<file path="config.mk">
export PLATFORM = ihp-sg13g2
export DESIGN_NAME = mem_arbiter_flat
export DESIGN_NICKNAME = d
export VERILOG_FILES = /design/src/rtl/mem_arbiter_if.sv /design/src/rtl/mem_arbiter.sv /design/src/flat_wrapper.sv
export SDC_FILE = /design/constraint.sdc
export NUM_CORES = 1
export LEC_CHECK = 0
export ABC_AREA = 1
export BUFFER_PORTS_ARGS = -buffer_cell sg13g2_buf_2
export CAP_MARGIN = 20
export CORE_MARGIN = 20
export CORE_UTILIZATION = 32
export DETAILED_ROUTE_END_ITERATION = 6
export SYNTH_ARGS = -nofsm -noshare
export SYNTH_HDL_FRONTEND = slang
export SYNTH_SLANG_ARGS = --single-unit
</file>
<file path="constraint.sdc">
create_clock -name i_clk -period 5.7 [get_ports i_clk]
set_input_delay 0 -clock i_clk [delete_from_list [all_inputs] [get_ports i_clk]]
set_output_delay 0 -clock i_clk [all_outputs]
set_load 0.02 [all_outputs]
</file>
<file path="src/rtl/mem_arbiter_if.sv">
// Cache-side request/completion signals and memory-side block bus of mem_arbiter.
// slave = arbiter view; master = the caches plus memory around it.
interface mem_arbiter_if #(
    parameter int DATA_WIDTH = 128,
    parameter int ADDR_WIDTH = 32
);
    logic                  req0;
    logic                  req1;
    logic                  we0;
    logic                  we1;
    logic [ADDR_WIDTH-1:0] addr0;
    logic [ADDR_WIDTH-1:0] addr1;
    logic [DATA_WIDTH-1:0] wdata0;
    logic [DATA_WIDTH-1:0] wdata1;
    logic                  done0;
    logic                  done1;
    logic [DATA_WIDTH-1:0] rdata;
    logic                  err;

    logic                  CS;
    logic                  OE;
    logic                  WE;
    logic [ADDR_WIDTH-1:0] Addr;
    logic [DATA_WIDTH-1:0] Data_in;
    logic [DATA_WIDTH-1:0] Data_out;
    logic                  Ready_Mem;

    modport slave (
        input  req0, req1, we0, we1, addr0, addr1, wdata0, wdata1,
        output done0, done1, rdata, err,
        output CS, OE, WE, Addr, Data_in,
        input  Data_out, Ready_Mem
    );

    modport master (
        output req0, req1, we0, we1, addr0, addr1, wdata0, wdata1,
        input  done0, done1, rdata, err,
        input  CS, OE, WE, Addr, Data_in,
        output Data_out, Ready_Mem
    );
endinterface

</file>
<file path="src/rtl/mem_arbiter.sv">
// Two-port block-miss sequencer (port 0 I-cache, port 1 D-cache) onto a Ready_Mem block memory.
// Latency req->done >= 4 cycles (IDLE, ISSUE, BUSY for memory latency, DONE); ISSUE aborts after TIMEOUT.
// Requests are held until done; loser is delayed. `define ARB_ROUND_ROBIN_EN for round robin, else port 1 wins.
module mem_arbiter #(
    parameter int DATA_WIDTH = 128,
    parameter int ADDR_WIDTH = 32,
    parameter int TIMEOUT    = 15
) (
    input  logic         i_clk,
    input  logic         i_reset,
    mem_arbiter_if.slave bus
);
    localparam logic [1:0] S_IDLE  = 2'd0;
    localparam logic [1:0] S_ISSUE = 2'd1;
    localparam logic [1:0] S_BUSY  = 2'd2;
    localparam logic [1:0] S_DONE  = 2'd3;

    localparam int                    CNT_W        = $clog2(TIMEOUT + 1);
    localparam logic [CNT_W-1:0]      CNT_LAST     = CNT_W'(TIMEOUT - 1);
    localparam logic [ADDR_WIDTH-1:0] BLK_OFS_MASK = ADDR_WIDTH'(15);

    logic [1:0]            r_state;
    logic                  r_id;
    logic                  r_we;
    logic                  r_err;
    logic [ADDR_WIDTH-1:0] r_addr;
    logic [DATA_WIDTH-1:0] r_wdata;
    logic [DATA_WIDTH-1:0] r_rdata;
    logic [CNT_W-1:0]      r_cnt;

    logic                  w_any;
    logic                  w_grant;
    logic                  w_gnt1;
    logic                  w_sel_we;
    logic [ADDR_WIDTH-1:0] w_sel_addr;
    logic [DATA_WIDTH-1:0] w_sel_wdata;

    assign w_any   = bus.req0 | bus.req1;
    assign w_grant = (r_state == S_IDLE) && w_any && bus.Ready_Mem;

`ifdef ARB_ROUND_ROBIN_EN
    // r_last1 = port 1 was granted last; its reset value lets port 0 win the first contention.
    logic r_last1;

    assign w_gnt1 = bus.req1 & (~bus.req0 | ~r_last1);

    always_ff @(posedge i_clk or posedge i_reset) begin
        if (i_reset) begin
            r_last1 <= 1'b1;
        end else if (w_grant) begin
            r_last1 <= w_gnt1;
        end
    end
`else
    assign w_gnt1 = bus.req1;
`endif

    assign w_sel_we    = w_gnt1 ? bus.we1    : bus.we0;
    assign w_sel_addr  = w_gnt1 ? bus.addr1  : bus.addr0;
    assign w_sel_wdata = w_gnt1 ? bus.wdata1 : bus.wdata0;

    always_ff @(posedge i_clk or posedge i_reset) begin
        if (i_reset) begin
            r_state <= S_IDLE;
            r_id    <= 1'b0;
            r_we    <= 1'b0;
            r_err   <= 1'b0;
            r_addr  <= '0;
            r_wdata <= '0;
            r_rdata <= '0;
            r_cnt   <= '0;
        end else begin
            case (r_state)
                S_IDLE: begin
                    if (w_grant) begin
                        r_id    <= w_gnt1;
                        r_we    <= w_sel_we;
                        r_addr  <= w_sel_addr & ~BLK_OFS_MASK;
                        r_wdata <= w_sel_we ? w_sel_wdata : '0;
                        r_err   <= 1'b0;
                        r_cnt   <= '0;
                        r_state <= S_ISSUE;
                    end
                end
                S_ISSUE: begin
                    // Memory accepting the command wins over a timeout in the same cycle.
                    if (!bus.Ready_Mem) begin
                        r_state <= S_BUSY;
                    end else if (r_cnt == CNT_LAST) begin
                        r_err   <= 1'b1;
                        r_state <= S_DONE;
                    end else begin
                        r_cnt <= r_cnt + 1'b1;
                    end
                end
                S_BUSY: begin
                    if (bus.Ready_Mem) begin
                        if (!r_we) begin
                            r_rdata <= bus.Data_out;
                        end
                        r_state <= S_DONE;
                    end
                end
                S_DONE: begin
                    r_err   <= 1'b0;
                    r_state <= S_IDLE;
                end
                default: r_state <= S_IDLE;
            endcase
        end
    end

    // Controls are decoded from state so CS drops in BUSY and memory cannot re-trigger.
    assign bus.CS      = (r_state == S_ISSUE);
    assign bus.WE      = (r_state == S_ISSUE) &  r_we;
    assign bus.OE      = (r_state == S_ISSUE) & ~r_we;
    assign bus.Addr    = r_addr;
    assign bus.Data_in = r_wdata;

    assign bus.done0   = (r_state == S_DONE) & ~r_id;
    assign bus.done1   = (r_state == S_DONE) &  r_id;
    assign bus.err     = (r_state == S_DONE) &  r_err;
    assign bus.rdata   = r_rdata;
endmodule

</file>
<file path="src/flat_wrapper.sv">
// flat-port wrapper written by rule: the top's interface ports become plain ports
module mem_arbiter_flat 
#(
    parameter int DATA_WIDTH = 128,
    parameter int ADDR_WIDTH = 32,
    parameter int TIMEOUT    = 15
)
  (i_clk, i_reset, bus_req0, bus_req1, bus_we0, bus_we1, bus_addr0, bus_addr1, bus_wdata0, bus_wdata1, bus_done0, bus_done1, bus_rdata, bus_err, bus_CS, bus_OE, bus_WE, bus_Addr, bus_Data_in, bus_Data_out, bus_Ready_Mem);
  mem_arbiter_if #(.DATA_WIDTH(DATA_WIDTH), .ADDR_WIDTH(ADDR_WIDTH)) bus_i ();
  input  logic i_clk;
  input  logic i_reset;
  input wire logic [$bits(bus_i.req0)-1:0] bus_req0;
  input wire logic [$bits(bus_i.req1)-1:0] bus_req1;
  input wire logic [$bits(bus_i.we0)-1:0] bus_we0;
  input wire logic [$bits(bus_i.we1)-1:0] bus_we1;
  input wire logic [$bits(bus_i.addr0)-1:0] bus_addr0;
  input wire logic [$bits(bus_i.addr1)-1:0] bus_addr1;
  input wire logic [$bits(bus_i.wdata0)-1:0] bus_wdata0;
  input wire logic [$bits(bus_i.wdata1)-1:0] bus_wdata1;
  output wire logic [$bits(bus_i.done0)-1:0] bus_done0;
  output wire logic [$bits(bus_i.done1)-1:0] bus_done1;
  output wire logic [$bits(bus_i.rdata)-1:0] bus_rdata;
  output wire logic [$bits(bus_i.err)-1:0] bus_err;
  output wire logic [$bits(bus_i.CS)-1:0] bus_CS;
  output wire logic [$bits(bus_i.OE)-1:0] bus_OE;
  output wire logic [$bits(bus_i.WE)-1:0] bus_WE;
  output wire logic [$bits(bus_i.Addr)-1:0] bus_Addr;
  output wire logic [$bits(bus_i.Data_in)-1:0] bus_Data_in;
  input wire logic [$bits(bus_i.Data_out)-1:0] bus_Data_out;
  input wire logic [$bits(bus_i.Ready_Mem)-1:0] bus_Ready_Mem;
  assign bus_i.req0 = bus_req0;
  assign bus_i.req1 = bus_req1;
  assign bus_i.we0 = bus_we0;
  assign bus_i.we1 = bus_we1;
  assign bus_i.addr0 = bus_addr0;
  assign bus_i.addr1 = bus_addr1;
  assign bus_i.wdata0 = bus_wdata0;
  assign bus_i.wdata1 = bus_wdata1;
  assign bus_done0 = bus_i.done0;
  assign bus_done1 = bus_i.done1;
  assign bus_rdata = bus_i.rdata;
  assign bus_err = bus_i.err;
  assign bus_CS = bus_i.CS;
  assign bus_OE = bus_i.OE;
  assign bus_WE = bus_i.WE;
  assign bus_Addr = bus_i.Addr;
  assign bus_Data_in = bus_i.Data_in;
  assign bus_i.Data_out = bus_Data_out;
  assign bus_i.Ready_Mem = bus_Ready_Mem;
  mem_arbiter #(.DATA_WIDTH(DATA_WIDTH), .ADDR_WIDTH(ADDR_WIDTH), .TIMEOUT(TIMEOUT)) u_core (.i_clk(i_clk), .i_reset(i_reset), .bus(bus_i));
endmodule
</file>
# Word-level counts from Yosys, hierarchy flattened
# Index checks and enable logic that the tools add are counted.
totals:
  regBits: 293
  in_bits: 455
  output_inout_bits: 294
  word_cells: 54
classes:
  addsub: 1
  eq_ne: 10
  muxes: 17
  bitwise: 8
  n_reduce_logical: 10
ops:
  columns: ["op", "n"]
  rows:
  - ["128-bit 2-to-1 mux", 2]
  - ["32-bit 2-to-1 mux", 1]
  - ["4-bit 2-to-1 mux", 3]
  - ["2-bit 2-to-1 mux", 4]
  - ["2-bit one-hot mux with 4 select lines", 1]
  - ["4-bit one-hot mux with 2 select lines", 1]
  - ["4-bit AND reduction", 2]
  - ["2-bit by 1-bit inequality test with 1-bit output, second input constant", 3]
  - ["3-bit AND reduction", 2]
  - ["1-bit AND", 5]
  - ["4-bit by 1-bit adder with 4-bit output, second input constant", 1]
  - ["2-bit equality test, second input constant", 2]
  - ["4-bit equality test, second input constant", 1]
  - ["1-bit 2-to-1 mux", 4]
  - ["2-bit inequality test, second input constant", 2]
  - ["3-bit by 2-bit inequality test with 1-bit output, second input constant", 1]
  - ["1-bit one-hot mux with 3 select lines", 1]
  - ["3-bit nonzero test", 1]
  - ["2-bit by 1-bit equality test with 1-bit output, second input constant", 1]
  - ["1-bit logical AND", 2]
  - ["2-bit zero test", 1]
  - ["1-bit inverter", 2]
  - ["2-bit AND reduction", 1]
  - ["2-bit nonzero test", 1]
  - ["1-bit OR", 1]

# Depth between registers and ports, before layout
# Gate-level depths: netlist of the first run.
depth:
  depth_word: 5
  depth_mapped: 11
  ltp_nobuf: 8

# Worst setup path before layout of the first run
# OpenSTA, ideal clock, no wires.
synth_path:
  path_type: "flip-flop to flip-flop"
  startpoint: "register u_core.r_state[1]"
  endpoint: "register u_core.r_rdata[100] (netlist: u_core.bus.rdata[100])"
  setup_time_ns: 0.119
  arrival_time_ns: 0.853
  t_required_ns: 5.581
  path_slack_ns: 4.728
  path_stages_with_launch: 8
  n_path_buf: 3
  period_less_slack_ns: 0.972
  path_cell_list: "dfrbpq_1 > inv_1 > nor2_1 > nand3_1 > buf_2 > buf_8 > buf_8 > mux2_1"
synth_between:
  elab_chain_cells: 2
synth_lines:
  columns: ["element", "line", "text"]
  rows:
  - ["start: declaration", "mem_arbiter.sv:22", "logic [1:0] r_state;"]
  - ["start signal: assignment", "mem_arbiter.sv:64", "r_state <= S_IDLE;"]
  - ["start signal: assignment", "mem_arbiter.sv:82", "r_state <= S_ISSUE;"]
  - ["start signal: assignment", "mem_arbiter.sv:88", "r_state <= S_BUSY;"]
  - ["2-bit equality test", "mem_arbiter.sv:73", "case (r_state)"]
  - ["3-bit AND reduction (no source line)", null, null]
  - ["end signal: assignment", "mem_arbiter.sv:99", "r_rdata <= bus.Data_out;"]
  - ["end: declaration", "mem_arbiter.sv:28", "logic [DATA_WIDTH-1:0] r_rdata;"]
# No other way between the ends.
# A chain may end at the register's enable or synchronous reset.

# Final worst setup path of the first run
layout_path:
  startpoint: "register u_core.r_state[0]"
  endpoint: "register u_core.r_wdata[89] (netlist: u_core.bus.Data_in[89])"
layout_between:
  elab_chain_cells: 4
layout_lines:
  columns: ["element", "line", "text"]
  rows:
  - ["2-bit zero test *", "mem_arbiter.sv:39, mem_arbiter.sv:73", null]
  - ["1-bit logical AND (2 in series)", "mem_arbiter.sv:39", "assign w_grant = (r_state == S_IDLE) && w_any && bus.Ready_Mem;"]
  - ["2-bit AND reduction (no source line) *", null, null]
  - ["end signal: assignment", "mem_arbiter.sv:79", "r_wdata <= w_sel_we ? w_sel_wdata : '0;"]
  - ["end: declaration", "mem_arbiter.sv:27", "logic [DATA_WIDTH-1:0] r_wdata;"]
# Mark *: on every way between the ends. The rest lies on a longest branch, timed or not.

==> run summary, run 1 <==
## Outcome
* run status: completed

## Timing
* setup repair after global routing missed its margin: no
* count of endpoints failing hold in the final timing report: 0
* worst clock skew: 0.01222 ns
* maximum operating frequency: 493.3 MHz
* number of pins exceeding their max-slew limit in the final report: 0
* final sum of negative setup slack: 0 ns
* Slew headroom: 87.81%
* worst slew pin tran: 0.3056 ns
* final period demand of the worst path: 2.027 ns
* max-fanout violation count: 0
* Period Utilization, post-route: 35.56%
* Setup-failing EPs final: 0

## Critical path
* required time of the worst setup path: 5.87 ns
* CP Capture Type: flip-flop
* arrival time of data at the critical path endpoint: 2.20 ns
* Setup crit start kind: flip-flop
* type of the worst setup path: flip-flop to flip-flop
* maximum net fanout on the critical path: 8

## Finish
* fraction of final layout cells with drive strength greater than 1: 31.64%
* area overhead of the layout relative to synthesis: 65.85%
* count of non-filler cells in the finished layout: 2507
* final net count: 2959

## Yosys
* multiplexer area fraction after synthesis: 9.798%
* library cell with the largest summed area after synthesis: sg13g2_dfrbpq_1
* Mean Syn Cell Area: 19.69 sq um
* area fraction in and, or, nand and nor cells after synthesis: 12.65%
* flop and latch count out of synthesis: 293
* Synth top area share: 60.09%
* number of instances in the synthesized netlist: 1213
* number of warnings printed during yosys synthesis: 1
* most numerous cell in the Yosys netlist: sg13g2_o21ai_1
* sequential element share of the synthesized area: 60.09%
* post-synthesis compound-gate area fraction: 12.08%
* commonest cells in the netlist: sg13g2_o21ai_1 (315), sg13g2_dfrbpq_1 (293), sg13g2_nand2_1 (182), sg13g2_nand2b_1 (156), sg13g2_mux2_1 (129)
* Post-synth top flop: sg13g2_dfrbpq_1
* post-synthesis share of cell area spent on xor and xnor gates: 0%
* cell area after synthesis: 0.02389 sq mm
* combinational family with the most area after synthesis: simple AND/OR/NAND/NOR gates
* synth unique cells: 21
* largest cells by area after synthesis: sg13g2_dfrbpq_1 (60%), sg13g2_o21ai_1 (12%), sg13g2_mux2_1 (9.8%), sg13g2_nand2b_1 (5.9%), sg13g2_nand2_1 (5.5%)

## Power and ir drop
* Max rail drop VDD: 0.003435 V
* total design power: 9.183 mW
* Static Leakage: 2545 nW
* cell area power density: 231.8 mW/mm^2

## Clock tree
* number of clock sinks: 293
* root buffer cell: sg13g2_buf_8
* H-tree Lvls: 3
* insertion delay to the later sink of the worst-skew pair: 0.32 ns
* cts bufs inserted: 46
* clock tree from TritonCTS: built
* number of buffers on the longest clock path: 3
* clock-pin slew on the worst setup and hold paths: 0.03 ns

## Global route
* total gr overflow: 0
* total routing usage reported by global routing: 10.89%
* maximum number of pins on one net before global-route repair: 9
* number of global-route vias before repair: 14640
* first-pass GRT wire length: 120600 um
* antenna violations before repair: 1

## Worst hold path
* Min-Delay Path Class: input pin to flip-flop

## Route
* total via count in the routed design: 14640
* number of nets with antenna violations after routing: 0
* average vias per placed instance: 5.839
* number of violations reported at the end of detailed-routing iteration 0: 892
* post-detailed-route wirelength per cell: 34.74 um
* total wirelength of the detailed-routed design: 87090 um
* first-pass iteration count of the detailed router: 4
* DRC errors left: 0

## Floorplan
* core area: 0.07317 sq mm
* chip width: 313.2 um
* Initial Utilization: 32.65%
* Top-Level Pins: 749
* Total Die Area: 0.09811 sq mm
* DIE HEIGHT: 313.2 um
* well tap count: 0
* number of placement rows: 71

## Place
* global placer's final weighted congestion: 0.6522
* Port Buf Inserts: 736
* number of placed instances, taps included: 2029
* Final HPWL DP: 61480 um

## Job
* reported max-cap violation count: 0

[logic make-up (layout without fill, tap and decap cells)]
| group | Yosys count | count (layout) |
|---|---|---|
| simple gates | 370 | 370 |
| compound gates | 318 | 318 |
| flops | 293 | 293 |
| mux | 129 | 129 |
| buf+inv | 102 | 1392 |
| other cells | 1 | 5 |
[metrics by stage]
stage | util [%] | instance area (sq um) | setup slack, ns | hold WS (ns)
after floorplan | - | 23910 | 0.5495 | 0.09891
after global placement | 41.81 | 30590 | 3.721 | 0.1925
after detailed placement | 41.81 | 30590 | 3.693 | 0.1945
after CTS | 53.94 | 39470 | 3.652 | -0.02611
after global routing | 54.15 | 39620 | 3.467 | 0.0005133
final | 54.15 | 39620 | 3.673 | 0.01456
[worst paths after layout]
kind / startpoint / slack [ns] / end / depth (start not counted)
worst max-delay path: u_core.r_state[0] / 3.67 / u_core.bus.Data_in[89] / 12
worst min-delay path: bus_wdata0[33] / 0.01 / u_core.bus.Data_in[33] / 3
worst max register to register: u_core.r_state[0] / 3.67 / u_core.bus.Data_in[89] / 12
worst min register to register: u_core.bus.Data_in[12] / 0.29 / u_core.bus.Data_in[12] / 2
max in group asynchronous: i_reset / 3.77 / u_core.bus.Data_in[106] / 9
min in group asynchronous: i_reset / 0.44 / u_core.bus.rdata[49] / 3
[cell type report]
cell class	count	area [sq um]
Inverter	10	56.25
Clock buffer	50	2050
Timing Repair Buffer	1332	14880
Antenna cell	1	5.443
Fill cell	3605	33550
Multi-Input combinational cell	817	8248
Sequential cell	293	14350
Tie cell	4	29.03
[layout by cell type (no fill, tap or decap), drive strengths merged, types with 6 or more instances in the layout]
| cell | instances |
|---|---|
| buf | 955 |
| nor2 | 15 |
| nand2b | 157 |
| nor2b | 6 |
| nand3 | 7 |
| inv | 10 |
| o21ai | 315 |
| mux2 | 129 |
| dfrbpq | 293 |
| dlygate4sd3 | 427 |
| nand2 | 182 |
[timing repair]
action,in CTS,in global routing
setup buffers,0,0
hold buffers,418,9
hold endpoints to repair,286,6
gates resized for setup,0,0
[state kept, by name, summed over array words and instances, names as in the netlist]
signal	flops
u_core.bus.Data_in	128
u_core.r_we	1
u_core.r_state	2
u_core.r_err	1
u_core.bus.Addr	28
u_core.r_cnt	4
u_core.bus.rdata	128
u_core.r_id	1
[layer usage]
layer	GRT usage [%]	wire length, um	vias to the layer above
Metal1	-	-	6915
Metal2	25.91	41590	7065
Metal3	18.14	40730	653
Metal4	0.2950	4735	6
Metal5	0.01393	37	-
[power by group]
group | internal (mW) | total [mW] | switching, mW
logic | 1.29 | 2.89 | 1.60
clock network | 1.14 | 1.74 | 0.598
registers | 4.18 | 4.55 | 0.365
[worst max-delay path, cell delays in order, from the launching register on]
cell and delay [ns]:
sg13g2_dfrbpq_1 0.23, sg13g2_nor2_2 0.07, sg13g2_nand2_1 0.08, sg13g2_buf_1 0.19, sg13g2_buf_1 0.20, sg13g2_buf_1 0.19, sg13g2_buf_1 0.15, sg13g2_buf_1 0.17
sg13g2_buf_1 0.16, sg13g2_buf_1 0.15, sg13g2_buf_1 0.15, sg13g2_nand2_1 0.08, sg13g2_o21ai_1 0.05
(Power assumes the default switching activity.)
==> run 2, diff against run 1 <==
Clock period 5.7 ns to 1.8 ns, I/O delays scaled along.
==> run 2 against run 1 <==
Net effect: clock-buffer cell count unchanged; clock power increased to 3.2 times the previous value; clock skew decreased by 0.00087 ns; die area unchanged; via count decreased by 2.2%; sequential power increased to 3.2 times the previous value; sequential share of layout area decreased by 0.29 points; global-route usage increased by 0.47 points; largest power group unchanged.
==> run summary, run 2 (synthesis results as in run 1) <==
## Timing
* worst clock skew: 0.01135 ns, was 0.01222 ns
* worst hold-check slack: 0.02465 ns, was 0.01456 ns
* Period Utilization, post-route: 82.20%
* setup repair after global routing missed its margin: no, unchanged
* maximum operating frequency: 675.8 MHz
* final period demand of the worst path: 1.480 ns
* Slew headroom: 89.05%, was 87.81%
* number of pins exceeding their max-slew limit in the final report: 0, unchanged
* count of endpoints failing hold in the final timing report: 0, unchanged
* worst slew pin tran: 0.2746 ns, was 0.3056 ns
* fin worst setup slack: 0.3203 ns, was 3.673 ns
* max-fanout violation count: 0, unchanged
* final sum of negative setup slack: 0 ns, unchanged
* Setup-failing EPs final: 0, unchanged

## Critical path
* worst r2r dst: u_core.bus.rdata[125], was u_core.bus.Data_in[89]
* worst reg-to-reg path cell count: 8, was 12
* type of the worst setup path: input pin to flip-flop, was flip-flop to flip-flop
* maximum net fanout on the critical path: 8, unchanged
* required time of the worst setup path: 1.98 ns, was 5.87 ns
* Setup crit start kind: input pin, was flip-flop
* arrival time of data at the critical path endpoint: 1.66 ns, was 2.20 ns
* first element of the critical path: bus_req1, was u_core.r_state[0]
* CP Capture Type: flip-flop, unchanged
* crit path to: u_core.bus.Data_in[126], was u_core.bus.Data_in[89]
* worst reg2reg setup slack: 0.39 ns, was 3.67 ns
* worst reg2reg path startpoint: u_core.r_state[1], was u_core.r_state[0]

## Clock tree
* Post-CTS Setup Repair Bufs: 0, unchanged
* number of buffers on the longest clock path: 3, unchanged
* clock-pin slew on the worst setup and hold paths: 0.03 ns, about the same
* Gates resized, CTS repair: 0, unchanged
* insertion delay to the later sink of the worst-skew pair: 0.32 ns, about the same
* Hold Buf Count CTS: 422, was 418
* clock tree from TritonCTS: built, unchanged
* root buffer cell: sg13g2_buf_8, unchanged
* cts bufs inserted: 46, unchanged
* number of clock sinks: 293, unchanged
* H-tree Lvls: 3, unchanged

## Route
* average vias per placed instance: 5.652, was 5.839
* DRC errors left: 0, unchanged
* total via count in the routed design: 14320, was 14640
* first-pass iteration count of the detailed router: 4, unchanged
* number of violations reported at the end of detailed-routing iteration 0: 793, was 892
* total wirelength of the detailed-routed design: 88760 um, was 87090 um
* number of nets with antenna violations after routing: 0, unchanged
* post-detailed-route wirelength per cell: 35.03 um, was 34.74 um

## Place
* Final HPWL DP: 63400 um, was 61480 um
* Port Buf Inserts: 736, unchanged
* number of placed instances, taps included: 2055, was 2029
* global placer's final weighted congestion: 0.6413, was 0.6522
* dpl ws: 0.3385 ns, was 3.693 ns

## Floorplan
* well tap count: 0, unchanged
* Total Die Area: 0.09811 sq mm, unchanged
* Top-Level Pins: 749, unchanged
* Initial Utilization: 32.65%, unchanged
* chip width: 313.2 um, unchanged
* core area: 0.07317 sq mm, unchanged
* number of placement rows: 71, unchanged
* DIE HEIGHT: 313.2 um, unchanged

## Global route
* number of global-route vias before repair: 15060, was 14640
* total gr overflow: 0, unchanged
* antenna violations before repair: 0, was 1
* first-pass GRT wire length: 124700 um, was 120600 um
* maximum number of pins on one net before global-route repair: 9, unchanged
* total routing usage reported by global routing: 11.36%, was 10.89%

## Finish
* commonest cells after routing, fill and taps aside: sg13g2_buf_2 (747), sg13g2_dlygate4sd3_1 (429), sg13g2_o21ai_1 (315), was sg13g2_buf_2 (736), sg13g2_dlygate4sd3_1 (427), sg13g2_o21ai_1 (315)
* number of inserted diodes: 0, was 1
* final net count: 2987, was 2959
* fraction of final layout cells with drive strength greater than 1: 32.04%, was 31.64%
* count of non-filler cells in the finished layout: 2534, was 2507
* area overhead of the layout relative to synthesis: 67.19%, was 65.85%
* most common cell after layout, fill and taps aside: sg13g2_buf_2, unchanged
* number of inserted filler cells in the final layout: 3618, was 3605

## Power and ir drop
* Static Leakage: 2523 nW, was 2545 nW
* Max rail drop VDD: 0.03669 V, was 0.003435 V
* cell area power density: 733.1 mW/mm^2, was 231.8 mW/mm^2

## Job
* reported max-cap violation count: 0, unchanged

## Worst hold path
* hold depth: 4, was 3
* hold_sp: bus_addr1[14], was bus_wdata0[33]
* Min-Delay Path Class: input pin to flip-flop, unchanged

## Outcome
* run status: completed, unchanged

## run 2: worst min-delay path by stage
stage,to,slack [ns]
after floorplan,u_core.r_state[0],0.1
after global placement,u_core.bus.rdata[101],0.19
after detailed placement,u_core.bus.rdata[10],0.19
after CTS,u_core.bus.Addr[29],-0.03
after global routing,u_core.bus.Addr[14],0.0007
final,u_core.bus.Addr[14],0.02
## run 2: metrics by stage
stage / total power [mW] / cell area [sq um] / util [%]
6_report: 29.28 / 39940 / 54.58
5_1_grt: 30.33 / 39940 / 54.58
4_1_cts: 29.00 / 39820 / 54.43
3_5_place_dp: 22.79 / 30880 / 42.21
3_3_place_gp: 22.64 / 30880 / 42.21
2_1_floorplan: 18.81 / 23920 / -
## run 2: area by class of cell
class	count	area, sq um	share of cell area (%)
clock buffers	50	2050	5.134
repair buffers	1360	15200	38.05
flip-flops and latches	293	14350	35.94
inverters	10	61.69	0.1545
tie cells	4	29.03	0.07269
multi-input cells	817	8248	20.65
## run 2: critical path: stages
cell and delay [ns]:
sg13g2_buf_2 0.11, sg13g2_buf_2 0.19, sg13g2_buf_2 0.17, sg13g2_buf_1 0.18
sg13g2_buf_1 0.18, sg13g2_buf_1 0.20, sg13g2_o21ai_1 0.10, sg13g2_dlygate4sd3_1 0.41
sg13g2_o21ai_1 0.11
## run 2: power breakdown
group,internal [mW],switching (mW)
registers,13.3,1.19
logic,4.13,5.12
clock network,3.62,1.95
total,21.0,8.27
## run 2: metal layers
layer,track usage (%),wire (um),up-vias
Metal2,26.88,43740,6872
Metal4,0.5249,3257,0
Metal3,18.86,41760,472
Metal5,0,0,-
Metal1,-,-,6979
==> run 3, diff against run 2 <==
Clock period 1.8 ns to 1.3 ns, I/O delays scaled along.
==> run 3 against run 2 <==
Net effect: register-to-register slack got worse by 0.28 ns; critical endpoint is now u_core.bus.Data_in[32]; final area rose by 1.0%; critical path depth did not move; sequential power rose by 40%; highest routed layer is now Metal5; critical path type unchanged; first-iteration DRC count rose by 7.9%; sequential share of layout area fell by 0.36 points.
==> run summary, run 3 (synthesis results as in run 1) <==
## Finish
* area occupied by registers: 0.01436 sq mm, was 0.01435 sq mm
* fraction of final layout cells with drive strength greater than 1: 33.78%, was 32.04%
* final net count: 2996, was 2987
* most common cell after layout, fill and taps aside: sg13g2_buf_2, unchanged
* area overhead of the layout relative to synthesis: 68.90%, was 67.19%
* number of inserted diodes: 0, unchanged
* count of non-filler cells in the finished layout: 2543, was 2534
* commonest cells after routing, fill and taps aside: sg13g2_buf_2 (767), sg13g2_dlygate4sd3_1 (426), sg13g2_o21ai_1 (315), was sg13g2_buf_2 (747), sg13g2_dlygate4sd3_1 (429), sg13g2_o21ai_1 (315)
* share of the core filled with cells in the final layout: 55.14%, was 54.58%
* number of inserted filler cells in the final layout: 3584, was 3618
* area taken by multi-input logic gates: 0.008252 sq mm, was 0.008248 sq mm

## Power and ir drop
* switching portion of total power: 28.31%, was 28.24%
* Max rail drop VDD: 0.01869 V, was 0.03669 V
* sequential group share of total power: 49.1%, was 49.3%
* Switch Pwr: 11.57 mW, was 8.268 mW
* proportion of power drawn by the clock network: 18.9%, was 19.0%
* cell area power density: 1013 mW/mm^2, was 733.1 mW/mm^2
* relative contribution of combinational cells to total power: 32.0%, was 31.6%
* internal cell power: 29.30 mW, was 21.01 mW
* Static Leakage: 2513 nW, was 2523 nW

## Worst hold path
* Min-Delay Path Class: input pin to flip-flop, unchanged

## Critical path
* arrival time of data at the critical path endpoint: 1.47 ns, was 1.66 ns
* CP cell instances: buf_2 > buf_8 > buf_2 > buf_1 > buf_1 > nand2b_1 > o21ai_1 > dlygate4sd3_1 > o21ai_1, was buf_2 > buf_2 > buf_2 > buf_1 > buf_1 > buf_1 > o21ai_1 > dlygate4sd3_1 > o21ai_1
* required time of the worst setup path: 1.49 ns, was 1.98 ns
* highest cell delay on the worst timing path: 0.42 ns, was 0.41 ns
* CP Capture Type: flip-flop, unchanged
* type of the worst setup path: input pin to flip-flop, unchanged
* Setup crit start kind: input pin, unchanged
* maximum net fanout on the critical path: 8, unchanged
* slowest CP cell: sg13g2_dlygate4sd3_1, unchanged

## Route
* number of nets with antenna violations after routing: 0, unchanged
* total via count in the routed design: 14460, was 14320
* number of violations reported at the end of detailed-routing iteration 0: 856, was 793
* total wirelength of the detailed-routed design: 89590 um, was 88760 um
* Metal4 wire length: 3763 um, was 3257 um
* Detail Route Metal3 WL: 42370 um, was 41760 um
* first-pass iteration count of the detailed router: 5, was 4
* average vias per placed instance: 5.687, was 5.652
* DRC errors left: 0, unchanged
* Metal2 Routed Length: 43400 um, was 43740 um
* post-detailed-route wirelength per cell: 35.23 um, was 35.03 um

## Timing
* Period Utilization, post-route: 97.99%
* count of endpoints failing hold in the final timing report: 0, unchanged
* max-fanout violation count: 0, unchanged
* number of pins exceeding their max-slew limit in the final report: 0, unchanged
* worst slew pin tran: 0.2856 ns, was 0.2746 ns
* setup repair after global routing missed its margin: no, unchanged
* Slew headroom: 88.61%, was 89.05%
* maximum operating frequency: 785.0 MHz
* Setup-failing EPs final: 0, unchanged
* final period demand of the worst path: 1.274 ns
* worst clock skew: 0.005864 ns, was 0.01135 ns
* worst hold-check slack: 0.02217 ns, was 0.02465 ns

## Floorplan
* chip width: 313.2 um, unchanged
* Total Die Area: 0.09811 sq mm, unchanged
* DIE HEIGHT: 313.2 um, unchanged
* Initial Utilization: 32.65%, unchanged
* core area: 0.07317 sq mm, unchanged
* number of placement rows: 71, unchanged
* well tap count: 0, unchanged
* Top-Level Pins: 749, unchanged

## Job
* reported max-cap violation count: 0, unchanged

## Place
* Port Buf Inserts: 736, unchanged
* global placer's final weighted congestion: 0.6643, was 0.6413
* Final HPWL DP: 64580 um, was 63400 um
* number of placed instances, taps included: 2068, was 2055

## Clock tree
* number of buffers on the longest clock path: 3, unchanged
* clock-pin slew on the worst setup and hold paths: 0.03 ns, about the same
* clock tree from TritonCTS: built, unchanged
* insertion delay to the later sink of the worst-skew pair: 0.31 ns, was 0.32 ns
* Post-CTS Setup Repair Bufs: 0, unchanged
* H-tree Lvls: 3, unchanged
* cts bufs inserted: 46, unchanged
* root buffer cell: sg13g2_buf_8, unchanged
* number of clock sinks: 293, unchanged

## Global route
* antenna violations before repair: 0, unchanged
* first-pass GRT wire length: 125300 um, was 124700 um
* number of global-route vias before repair: 15000, was 15060
* total gr overflow: 0, unchanged
* total routing usage reported by global routing: 11.37%, was 11.36%
* maximum number of pins on one net before global-route repair: 9, unchanged

## Outcome
* run status: completed, unchanged

[run 3: cell count changes in the layout (fill, tap and decap cells not counted), moves of 3 or more]
cell	change
sg13g2_buf_2	+20
sg13g2_dlygate4sd3_1	-3
sg13g2_buf_1	-33
sg13g2_buf_8	+12
sg13g2_buf_4	+12
[run 3: path summary, 6_finish.rpt]
path	slack [ns]	end	from	depth (start not counted)
min reg2reg	0.28	u_core.bus.Data_in[115]	u_core.bus.Data_in[115]	2
max	0.03	u_core.bus.Data_in[32]	bus_req1	9
min	0.02	u_core.bus.Data_in[76]	bus_wdata1[76]	4
min in group asynchronous	0.03	u_core.r_id	i_reset	3
max in group asynchronous	0.78	u_core.bus.rdata[50]	i_reset	5
max reg2reg	0.11	u_core.bus.rdata[19]	u_core.r_state[1]	7
[run 3: final cells by class]
class,count,share of cell area [%]
Clock buffer,50,5.082
Inverter,10,0.1709
Multi-Input combinational cell,817,20.45
Sequential cell,293,35.58
Tie cell,4,0.07195
Timing Repair Buffer,1369,38.64
[run 3: timing repair]
item                                    4_1_cts  5_1_grt
pin swaps                                     0        1
hold buffers                                424        2
endpoints found under the hold margin       281        2
resized for setup                             4        3
endpoints found under the setup margin       21      100
[run 3: metrics by stage]
stage	power [mW]	cell area, sq um	worst slack, ns	TNS, ns
after floorplan	26.02	23920	0.3282	0
after global placement	31.55	31310	0.09104	0
after detailed placement	31.80	31320	-0.1100	-1.495
after CTS	40.44	40310	0.001991	0
after global routing	42.26	40350	0.01272	0
final	40.87	40350	0.02607	0
[run 3: power by group through the flow]
stage          logic (mW)  clock network (mW)  registers [mW]
6_report             13.1                7.72            20.1
5_1_grt              13.8                8.11            20.3
4_1_cts              12.8                7.75            19.9
3_5_place_dp         11.8                   0            20.0
3_3_place_gp         11.7                   0            19.9
2_1_floorplan        3.96                   0            22.1
[run 3: routing by layer]
| metal | share of wire (%) | up-vias | global-route usage (%) |
|---|---|---|---|
| Metal1 | - | 6987 | - |
| Metal2 | 48 | 6961 | 26.76 |
| Metal3 | 47 | 507 | 18.94 |
| Metal4 | 4.2 | 8 | 0.5813 |
| Metal5 | 0.058 | - | 0.01393 |
[run 3: critical path, delay by kind of cell]
kind,cells,cell delay (ns)
AO/OA/AOI/OAI,2,0.15
buffers and inverters,6,1.21
AND/OR/NAND/NOR,1,0.11
